`config.mk`:
```
export PLATFORM = asap7
export DESIGN_NAME = multi_tick_generator
export DESIGN_NICKNAME = d
export VERILOG_FILES = /design/src/rtl/multi_tick_generator.sv
export SDC_FILE = /design/constraint.sdc
export NUM_CORES = 1
export LEC_CHECK = 0
export ABC_AREA = 1
export ABC_CLOCK_PERIOD_IN_PS = 1080
export BUFFER_PORTS_ARGS = -buffer_cell BUFx2_ASAP7_75t_R
export CAP_MARGIN = 20
export CORE_MARGIN = 1.2
export CORE_UTILIZATION = 65
export CORNER = BC
export CTS_BUF_LIST = BUFx16f_ASAP7_75t_R
export DETAILED_ROUTE_END_ITERATION = 8
export PLACE_DENSITY_LB_ADDON = 0.2
export RECOVER_POWER = 50
export SLEW_MARGIN = 20
export SYNTH_ARGS = -nofsm -noshare
export SYNTH_HDL_FRONTEND = slang
export SYNTH_SLANG_ARGS = --single-unit
```
`constraint.sdc`:
```
# times in ps, capacitances in fF
create_clock -name clk -period 1080 [get_ports clk]
set_input_delay 162 -clock clk [delete_from_list [all_inputs] [get_ports clk]]
set_output_delay 162 -clock clk [all_outputs]
set_load 2 [all_outputs]
```
`src/rtl/multi_tick_generator.sv`:
```
// multi_tick_generator
// NUM_CH independent programmable clock-enable dividers. Each channel emits a
// one-cycle tick every div_eff enabled cycles and a square wave that toggles
// on every tick. One shared config slot updates divisors. A new divisor is
// held as pending and loaded only at a safe point of the target channel
// (wrap, clear or pause), so a running period is never cut short.
module multi_tick_generator #(
   parameter int NUM_CH      = 4,
   parameter int CNT_W       = 16,
   parameter int DEFAULT_DIV = 10
) (
   input  logic              clk,
   input  logic              rst,
   input  logic [NUM_CH-1:0] enable,
   input  logic [NUM_CH-1:0] clear,
   input  logic              cfg_valid,
   output logic              cfg_ready,
   input  logic [3:0]        cfg_ch,
   input  logic [CNT_W-1:0]  cfg_div,
   output logic              cfg_err,
   output logic [NUM_CH-1:0] tick,
   output logic [NUM_CH-1:0] square
);

   localparam logic [CNT_W-1:0] DEF_DIV = CNT_W'(DEFAULT_DIV);

   // Terminal count for a divisor: div_eff-1, where a divisor of 0 acts as 1.
   function automatic logic [CNT_W-1:0] last_count(input logic [CNT_W-1:0] d);
      last_count = (d == '0) ? '0 : d - 1'b1;
   endfunction

   logic [CNT_W-1:0] cnt_q    [NUM_CH];
   logic [CNT_W-1:0] div_q    [NUM_CH];
   logic             tick_q   [NUM_CH];
   logic             square_q [NUM_CH];

   logic             pending_q;
   logic [3:0]       pend_ch_q;
   logic [CNT_W-1:0] pend_div_q;
   logic             cfg_err_q;

   logic [NUM_CH-1:0] wrap;
   logic [NUM_CH-1:0] reload_hit;
   logic              reload_any;
   logic              accept;
   logic              ch_in_range;

   assign accept      = cfg_valid & ~pending_q;
   assign ch_in_range = ({1'b0, cfg_ch} < 5'(NUM_CH));
   assign reload_any  = |reload_hit;

   assign cfg_ready = ~pending_q;
   assign cfg_err   = cfg_err_q;

   genvar i;
   generate
      for (i = 0; i < NUM_CH; i++) begin : g_ch
         // A wrap is judged against the divisor in force before this edge,
         // so a reload landing on the same edge only affects the next period.
         assign wrap[i] = ~clear[i] & enable[i] &
                          (cnt_q[i] == last_count(div_q[i]));

         // Pending divisor is safe to apply when its channel wraps, is
         // cleared, or is paused.
         assign reload_hit[i] = pending_q & (pend_ch_q == 4'(i)) &
                                (wrap[i] | clear[i] | ~enable[i]);

         assign tick[i]   = tick_q[i];
         assign square[i] = square_q[i];

         // Per-channel counter, divisor, tick pulse and square level.
         always_ff @(posedge clk or posedge rst) begin
            if (rst) begin
               cnt_q[i]    <= '0;
               div_q[i]    <= DEF_DIV;
               tick_q[i]   <= 1'b0;
               square_q[i] <= 1'b0;
            end else begin
               if (reload_hit[i]) begin
                  div_q[i] <= pend_div_q;
               end
               if (clear[i]) begin
                  cnt_q[i]    <= '0;
                  tick_q[i]   <= 1'b0;
                  square_q[i] <= 1'b0;
               end else if (enable[i]) begin
                  if (wrap[i]) begin
                     cnt_q[i]    <= '0;
                     tick_q[i]   <= 1'b1;
                     square_q[i] <= ~square_q[i];
                  end else begin
                     // Free-running add: a counter left above a shrunken
                     // divisor rolls over rather than wrapping early.
                     cnt_q[i]  <= cnt_q[i] + 1'b1;
                     tick_q[i] <= 1'b0;
                  end
               end else begin
                  tick_q[i] <= 1'b0;
               end
            end
         end
      end
   endgenerate

   // Config slot control: pending flag and out-of-range error pulse.
   always_ff @(posedge clk or posedge rst) begin
      if (rst) begin
         pending_q <= 1'b0;
         cfg_err_q <= 1'b0;
      end else begin
         cfg_err_q <= accept & ~ch_in_range;
         if (reload_any) begin
            pending_q <= 1'b0;
         end else if (accept & ch_in_range) begin
            pending_q <= 1'b1;
         end
      end
   end

   // Config slot payload; only meaningful while pending is set.
   always_ff @(posedge clk) begin
      if (accept & ch_in_range) begin
         pend_ch_q  <= cfg_ch;
         pend_div_q <= cfg_div;
      end
   end

endmodule

```
==> results of run 1 <==
## flip-flops by register name, indices dropped and copies added (netlist names)
name        cells
square          4
pending_q       1
pend_ch_q       4
tick            4
cfg_err         1
div_q          64
pend_div_q     16
cnt_q          64
## stage by stage
step                      instances  hold WS (ps)  utilization (%)
after floorplan                1514         36.69                -
after detailed placement       1644         37.90            69.74
final                          1676         35.00            72.45
after global routing           1676         35.64            72.45
after CTS                      1676         35.60            72.56
after global placement         1643         37.46            69.62
## cell usage in the layout (no fill, tap or decap), types with 7 or more instances in the layout
cell | synthesis | routed
NOR2x2 | 7 | 7
INVx1 | 220 | 221
NOR2x1 | 168 | 168
OA21x2 | 21 | 21
AND3x1 | 49 | 49
OA211x2 | 8 | 8
XOR2x2 | 68 | 68
TIEHIx1 | 1 | 138
AOI211x1 | 7 | 7
DFFASRHQNx1 | 138 | 138
AO21x1 | 59 | 59
NAND2x1 | 254 | 254
NAND2x2 | 13 | 13
AOI21x1 | 55 | 55
NAND3x1 | 64 | 64
BUFx16f | 0 | 17
BUFx2 | 20 | 43
OR4x1 | 14 | 14
AND5x1 | 10 | 10
OAI22x1 | 9 | 9
NOR3x1 | 25 | 25
DFFHQNx1 | 20 | 20
OAI21x1 | 71 | 71
AND2x2 | 31 | 31
## routing by layer
metal	vias to the layer above	part of all wire, %
M7	-	0
M6	0	0
M5	0	1.2
M4	41	8.6
M3	531	52
M2	6507	38
M1	4575	-
## report_power, final
group / internal [mW] / total (mW) / switching, mW
sequential: 0.268 / 0.343 / 0.0756
clock: 0.153 / 0.264 / 0.110
combinational: 0.347 / 0.834 / 0.486
total: 0.768 / 1.44 / 0.672
## cell type report
| type | count | area [sq um] | share of cell area [%] |
|---|---|---|---|
| Sequential cell | 158 | 58.15 | 30.28 |
| Multi-Input combinational cell | 962 | 103.9 | 54.10 |
| Clock inverter | 15 | 2.041 | 1.063 |
| Inverter | 222 | 9.739 | 5.072 |
| Clock buffer | 17 | 5.453 | 2.840 |
| Tap cell | 120 | 3.499 | 1.822 |
| Timing Repair Buffer | 44 | 3.222 | 1.678 |
| Tie cell | 138 | 6.036 | 3.143 |
## worst max-delay path: stages, from the launching register on
cell	delay, ps
DFFASRHQNx1	54
NAND2x1	22
NOR2x1	23
NAND3x1	24
NOR2x1	45
INVx1	36
NAND2x1	14
OAI21x1	12
NOR2x1	10
NAND2x1	9
NOR2x1	10
NAND2x1	16
OAI21x1	9
BUFx3	30
NAND2x1	73
NAND2x1	14
NAND2x1	11
## worst max path at each step
stage,from,to,slack [ps],depth (start not counted)
final,div_q[44],div_q[47],625,16
after global routing,rst,div_q[1],594,4
after CTS,div_q[16],pending_q,631,13
after detailed placement,enable[2],pending_q,627,13
after global placement,enable[2],pending_q,628,13
after floorplan,rst,div_q[17],551,1
## kinds of logic after synthesis
family	after synthesis	synth area share [%]
flops	158	33.23
compound gates	236	15.04
buf+inv	256	7.381
xor+xnor	74	6.782
simple gates	652	37.55
other cells	1	0.02499
==> results.cfg, run 1 <==
[status]
status = finished, final reports clean

[die]
std_cell_rows = 60
coreArea_sq_um = 265.1
io_pins = 41
die-area_sq_um = 353.7
die_w_microns = 18.81
initial_core_util_pct = 66.02
die_h_microns = 18.81

[global_route]
grt_use_m4_pct = 2.172
grt_pass1_wl_microns = 5058
grtUsagem2_pct = 26.18
top_usage_layer = M2
grt_max_degree = 57
grtUsageTotal_pct = 10.91
globalRoutem3Util_pct = 23.04
grt-ovfl-total = 0
grt_pass1_vias = 10660

[synth]
post-synth-top-count-cell = NAND2x1
synthTopCellsByCount = NAND2x1 (254), INVx1 (220), NOR2x1 (168)
yosys-top-cells-area = DFFASRHQNx1 (30%), NAND2x1 (13%), NOR2x1 (8.4%)
async_reset_ff_share_pct = 87.34
synth_ff_type = DFFASRHQNx1
yosysWarnings = 1
ys_ff_latch = 158
yosys.area.top_type = DFFASRHQNx1
syn_area_per_cell_sq_um = 0.1271
synth_top_area_share_pct = 29.89
ys_seq_area_share_pct = 33.23
synth_cell_type_count = 39
syn_area_sq_um = 175.0
synth_cells = 1377

[setup_path]
r2r_start = div_q[44]
worstPathMaxFanout = 25
crit_type = flip-flop to flip-flop
r2r_setup_slack_ps = 625
r2r_end = div_q[47]
required_ps = 1111
worst_setup_path_start_kind = flip-flop
cp-end-kind = flip-flop
ff2ff_path_depth = 16
crit_arrival_ps = 486

[route]
wl_m2_microns = 1186
ant_nets = 0
via_count = 11650
first_pass_iters = 4
drtIter0Drc = 237
wl_microns = 3096
post-route-drc-count = 0
wl_m3_microns = 1605
drt-wirelength-per-cell_microns = 1.847
viasPerCell = 6.953
m4_length_microns = 266

[sta]
finalCriticalPeriod_ps = 454.9
tns_ps = 0
setup_viol_count_final = 0
relSlewSlack_pct = 12.77
slew_viol_final = 0
fin_crit_sh_pct = 42.12
worst_pin_slew_ps = 279.1
skew_ps = 10.45
finalHoldViolCount = 0
layout_setup_ws_ps = 625.1
grt_setup_unrepaired = no
fmax_mhz = 2198

[placed_design]
place_ws_ps = 626.6
place_area_sq_um = 184.8
place_congestion = 0.5753
hpwl_microns = 2380
port_buffers = 40

[layout]
drive_gt1_share_pct = 15.17
syn2layout_area_growth_pct = 9.731
fill_cells = 1432
fin_nets = 1574
diodes = 0
finish.instance_area_sq_um = 192.0

[power]
p_leak_nw = 101.1
power_density_nw_per_um2 = 7501
peakVddDrop_uv = 3722
finalPower_mw = 1.440

[clock_tree]
cts_setup_buffers = 0
cts_buffers = 17
clock_tree.buffer_depth = 2
holdBufCountCts = 0
h-tree-depth = 4
clock_latency_ps = 52
cts_root_buf = BUFx16f
cts.clk_slew.worst_paths_ps = 11
cts_sinks = 158
cts-resized-gates = 0
tritoncts = done

[min_path]
hold_end = div_q[0]
hp-start = pend_div_q[0]
hold_class = flip-flop to flip-flop
min_path_cells = 1

[run]
maxCapViolations = 0
Power figures use the tool's default switching activity.
==> run 2: changes to the inputs <==
Settings changed: ABC_AREA 1 to 0, ABC_CLOCK_PERIOD_IN_PS 1080 to 430, CORE_UTILIZATION 65 to 63.
Clock period 1080 ps to 430 ps, I/O delays scaled along.
==> run 2 against run 1 <==
Effect of this change: wire length down 7.4%; sequential share of layout area up 3.4 points; final cell count down 16%; combinational power increased by 16%; via count fell by 8.4%; clock skew grew 0.39 ps; die area down 5.6%; the flow now finishes with violations (max-capacitance violations, max-slew violations); worst setup slack lost 590 ps.
==> results.cfg, run 2 <==
[min_path]
hp-start = cfg_div[10]
hold_end = pend_div_q[10]
min_path_cells = 2
hold_class = primary input to flip-flop

[layout]
top_regs = cnt_q x64, div_q x64, pend_div_q x16
diodes = 0
fin_nets = 1307
final_cells = 1405
syn2layout_area_growth_pct = 8.605
finish.instance_area_sq_um = 172.4
fill_cells = 1315
regArea_sq_um = 58.15
drive_gt1_share_pct = 27.70
final_cell_mix = DFFASRHQNx1 (138), TIEHIx1 (138), INVx1 (100), NAND2x1 (79), OA21x2 (74)
multi_input_area_sq_um = 89.24

[global_route]
grt_pass1_vias = 9578
grt_max_degree = 66
grt_pass1_wl_microns = 4728
grtUsageTotal_pct = 10.38
grt-ovfl-total = 0

[power]
combPwrFrac_pct = 37.0
intPower_mw = 1.612
p_leak_nw = 92.31
power_frac_seq_pct = 37.4
finalPower_mw = 2.620
p_clk_share_pct = 25.7
switchingPower_mw = 1.009
power_density_nw_per_um2 = 15200
sw_frac_of_total_pct = 38.50
peakVddDrop_uv = 9484

[sta]
grt_setup_unrepaired = no
setup_viol_count_final = 0
finalHoldViolCount = 0
skew_ps = 10.84
fin_crit_sh_pct = 91.23
relSlewSlack_pct = -37.97
fmax_mhz = 2549
tns_ps = 0
layout_setup_ws_ps = 37.69
slew_viol_final = 66
finalCriticalPeriod_ps = 392.3
worst_pin_slew_ps = 441.5

[clock_tree]
cts_buffers = 17
cts_setup_buffers = 0
clock_latency_ps = 51
cts_root_buf = BUFx16f
h-tree-depth = 4
cts_sinks = 158
clock_tree.buffer_depth = 2
holdBufCountCts = 0
cts.clk_slew.worst_paths_ps = 12
cts-resized-gates = 0
tritoncts = done

[route]
drt-wirelength-per-cell_microns = 2.041
drtIter0Drc = 301
wl_microns = 2867
viasPerCell = 7.598
ant_nets = 0
first_pass_iters = 4
post-route-drc-count = 0
via_count = 10680

[setup_path]
cp-end-kind = flip-flop
worstPathMaxFanout = 19
r2r_end = div_q[57]
crit_type = flip-flop to flip-flop
worst_setup_path_start_kind = flip-flop
crit_arrival_ps = 422
r2r_setup_slack_ps = 38
r2r_start = div_q[48]
required_ps = 460
ff2ff_path_depth = 9

[synth]
synth_cell_type_count = 45
yosysWarnings = 1
ys_seq_area_share_pct = 36.62
synth_ff_type = DFFASRHQNx1
synthTopCellsByCount = DFFASRHQNx1 (138), INVx1 (99), NAND2x1 (79)
async_reset_ff_share_pct = 87.34
post-synth-top-count-cell = DFFASRHQNx1
ys_ff_latch = 158
yosys-top-cells-area = DFFASRHQNx1 (33%), OA21x2 (4.8%), XNOR2x2 (4.5%)
synth_top_area_share_pct = 32.95
syn_area_sq_um = 158.8
syn_area_per_cell_sq_um = 0.1387
yosys.area.top_type = DFFASRHQNx1
synth_cells = 1145

[status]
violations = max-capacitance violations, max-slew violations
status = finished, violations left

[die]
die_w_microns = 18.28
io_pins = 41
std_cell_rows = 58
die-area_sq_um = 334.0
coreArea_sq_um = 247.8
initial_core_util_pct = 64.08
die_h_microns = 18.28

[placed_design]
place_area_sq_um = 164.7
dpl.cell_count = 1373
port_buffers = 40
hpwl_microns = 2150
place_ws_ps = 53.66
place_congestion = 0.5787

[run]
maxCapViolations = 1
run 2: changes by cell type after synthesis, sizes merged, moves of 37 or more:
| cell | delta |
|---|---|
| BUF | +37 |
| INV | -123 |
| NAND2 | -187 |
| NAND3 | -48 |
| NOR2 | -109 |
| OA21 | +53 |
| OAI21 | -39 |
| OR3 | +59 |
| XNOR2 | +43 |
| XOR2 | -39 |
run 2: cell type report:
type | count | share of cell area, %
Multi-Input combinational cell | 816 | 51.75
Sequential cell | 158 | 33.72
Tie cell | 138 | 3.500
Clock buffer | 17 | 3.162
Inverter | 99 | 2.511
Timing Repair Buffer | 46 | 2.012
Tap cell | 116 | 1.962
Clock inverter | 15 | 1.378
run 2: per-layer routing:
layer	global-route usage [%]	vias up	wire (microns)
M1	-	4117	-
M2	25.92	5987	1134
M3	21.19	529	1474
M4	2.091	40	229
M5	1.415	2	28
M6	0	0	0
M7	0	-	0
run 2: how the worst max path moves through the flow:
stage | cells past startpoint | end | startpoint | slack [ps]
6_report | 9 | div_q[57] | div_q[48] | 38
2_1_floorplan | 10 | cnt_q[45] | clear[1] | 100
3_5_place_dp | 9 | div_q[48] | div_q[48] | 54
5_1_grt | 9 | div_q[63] | div_q[48] | 29
3_3_place_gp | 9 | div_q[48] | div_q[48] | 57
4_1_cts | 9 | div_q[63] | div_q[48] | 48
run 2: cell families after synthesis:
kind of cell / Yosys count / synth area share (%)
AOI/OAI and AO/OA: 255 / 18.06
xor gates and xnor gates: 78 / 7.916
buffers and inverters: 170 / 7.144
DFF: 158 / 36.62
other: 1 / 0.02755
and+or+nand+nor: 483 / 30.23
run 2: power groups by stage:
| stage | clock [mW] | sequential, mW | combinational (mW) |
|---|---|---|---|
| finish | 0.672 | 0.979 | 0.969 |
| global route | 0.693 | 0.992 | 1.01 |
| CTS | 0.674 | 0.974 | 0.967 |
| detailed placement | 0 | 0.982 | 0.963 |
| global placement | 0 | 0.980 | 0.952 |
| floorplan | 0 | 0.870 | 1.02 |
run 2: metrics by stage:
stage | hold WS (ps) | util (%)
global placement | 36.73 | 66.48
floorplan | 35.08 | -
detailed placement | 36.80 | 66.48
finish | 26.42 | 69.60
CTS | 24.94 | 69.64
global route | 25.66 | 69.60
run 2: critical path, stage by stage, from the launching register on:
cell and delay, ps:
DFFASRHQNx1 58, AND4x2 55, AND5x2 45, AO21x1 18
XOR2x2 19, OR4x1 27, OR4x1 29, OA211x2 43
NOR2x2 40, OA21x2 25
==> run 3: changes to the inputs <==
Settings changed: BUFFER_PORTS_ARGS -buffer_cell BUFx2_ASAP7_75t_R to not set, CORE_UTILIZATION 63 to 64, DONT_BUFFER_PORTS set to 1.
==> run 3 against run 2 <==
Effect of this change: die area fell by 1.4%; worst setup slack better by 1.2 ps; sequential power barely moved; worst hold slack worse by 14 ps; critical path type unchanged; the run still ends with max-capacitance violations, max-slew violations unresolved; global-route usage grew 0.40 points; largest cell class unchanged; combinational power is 1% lower; critical endpoint is now div_q[54]; register-to-register slack is essentially flat; non-clock buffer count decreased by 41; largest power group unchanged.
==> results.cfg, run 3 (synthesis gave the netlist of run 2 again) <==
[setup_path]
worst_setup_path_start_kind = flip-flop
crit_family = simple AND/OR/NAND/NOR gates
cp_common_cell = OR4x1
max_stage_delay_ps = 58
cp-end-kind = flip-flop
crit_slowest_cell = DFFASRHQNx1
required_ps = 461
crit_type = flip-flop to flip-flop
worstPathMaxFanout = 19
cp_cell_sequence = AND4x2, AND5x2, AO21x1, XOR2x2, OR4x1, OR4x1, OA211x2, NOR2x2, OA21x2
worst-path-buf-inv = 0
crit_arrival_ps = 422
cp.depth = 9
r2r_setup_slack_ps = 39
ff2ff_path_depth = 9

[route]
drtIter0Drc = 327
drt-wirelength-per-cell_microns = 2.151
viasPerCell = 7.853
post-route-drc-count = 0
wl_microns = 2930
ant_nets = 0
first_pass_iters = 4
via_count = 10700

[power]
sw_frac_of_total_pct = 38.36
switchingPower_mw = 0.9948
power_frac_seq_pct = 37.9
finalPower_mw = 2.593
peakVddDrop_uv = 7351
p_clk_share_pct = 25.2
combPwrFrac_pct = 37.0
p_leak_nw = 89.96
power_density_nw_per_um2 = 15350
intPower_mw = 1.598

[global_route]
grt-ovfl-total = 0
grt_pass1_vias = 9373
grtUsageTotal_pct = 10.78
grt_max_degree = 61
grt_pass1_wl_microns = 4662

[clock_tree]
cts_sinks = 158
cts_root_buf = BUFx16f
cts.clk_slew.worst_paths_ps = 10
cts_buffers = 17
cts_setup_buffers = 0
clock_tree.buffer_depth = 2
tritoncts = done
h-tree-depth = 4
cts-resized-gates = 0
clock_latency_ps = 49
holdBufCountCts = 0

[sta]
grt_setup_unrepaired = no
fin_crit_sh_pct = 90.96
finalCriticalPeriod_ps = 391.1
skew_ps = 5.986
fmax_mhz = 2557
setup_viol_count_final = 0
relSlewSlack_pct = -27.93
slew_viol_final = 61
worst_pin_slew_ps = 409.4
tns_ps = 0
finalHoldViolCount = 0

[placed_design]
port_buffers = 0
hpwl_microns = 2168
place_congestion = 0.6081

[die]
io_pins = 41
coreArea_sq_um = 241.0
die_w_microns = 18.15
std_cell_rows = 57
die_h_microns = 18.15
die-area_sq_um = 329.4
initial_core_util_pct = 65.88

[min_path]
hold_class = primary input to flip-flop
min_path_cells = 1

[layout]
diodes = 0
regArea_sq_um = 58.15
final_cell_mix = DFFASRHQNx1 (138), TIEHIx1 (138), INVx1 (100), NAND2x1 (79), OA21x2 (74)
top_regs = cnt_q x64, div_q x64, pend_div_q x16
multi_input_area_sq_um = 89.24
fill_cells = 1256
syn2layout_area_growth_pct = 6.419
fin_nets = 1266
drive_gt1_share_pct = 25.32

[status]
violations = max-capacitance violations, max-slew violations
status = finished, violations left

[run]
maxCapViolations = 1
-- run 3: path summary, 6_finish.rpt --
| path | startpoint | endpoint |
|---|---|---|
| setup / recovery | div_q[48] | div_q[54] |
| hold reg to reg | pend_ch_q[2] | pend_ch_q[2] |
| setup reg to reg | div_q[48] | div_q[54] |
| max in group asynchronous | rst | cnt_q[20] |
| hold / removal | clear[1] | cnt_q[46] |
| min in group asynchronous | rst | div_q[42] |
-- run 3: through the flow --
stage	instances	utilization [%]	worst slack (ps)	hold slack [ps]	area [sq um]
6_report	1362	70.11	38.89	12.25	169.0
3_5_place_dp	1330	67.08	52.75	37.00	161.7
3_3_place_gp	1330	67.08	57.50	36.43	161.7
2_1_floorplan	1282	-	100.1	35.08	164.8
5_1_grt	1362	70.11	32.82	10.10	169.0
4_1_cts	1362	70.16	46.55	8.715	169.1
-- run 3: power groups by stage --
stage,registers [mW],logic [mW],clock network (mW)
floorplan,0.870,1.02,0
global placement,0.980,0.941,0
detailed placement,0.983,0.950,0
CTS,0.975,0.954,0.656
global route,0.992,0.997,0.674
finish,0.982,0.959,0.652
-- run 3: worst reg2reg max path, stage delays in order (launching register included) --
cell and delay (ps):
DFFASRHQNx1 58, AND4x2 55, AND5x2 48, AO21x1 19, XOR2x2 20, OR4x1 27
OR4x1 30, OA211x2 42, NOR2x2 48, OA21x2 27
-- run 3: final cells by class --
| cell class | count | share of cell area [%] |
|---|---|---|
| clock inverter | 15 | 1.165 |
| inverter | 99 | 2.563 |
| timing repair buffer | 5 | 0.2761 |
| tap | 114 | 1.967 |
| multi-input combinational | 816 | 52.82 |
| sequential | 158 | 34.41 |
| clock buffer | 17 | 3.227 |
| tie | 138 | 3.572 |
-- run 3: per-layer routing --
| layer | vias to the layer above | GRT usage (%) | wire, microns |
|---|---|---|---|
| M1 | 4036 | - | - |
| M2 | 6031 | 26.47 | 1128 |
| M3 | 598 | 22.01 | 1495 |
| M4 | 31 | 2.405 | 262 |
| M5 | 0 | 1.858 | 43 |
| M6 | 0 | 0 | 0 |
| M7 | - | 0 | 0 |
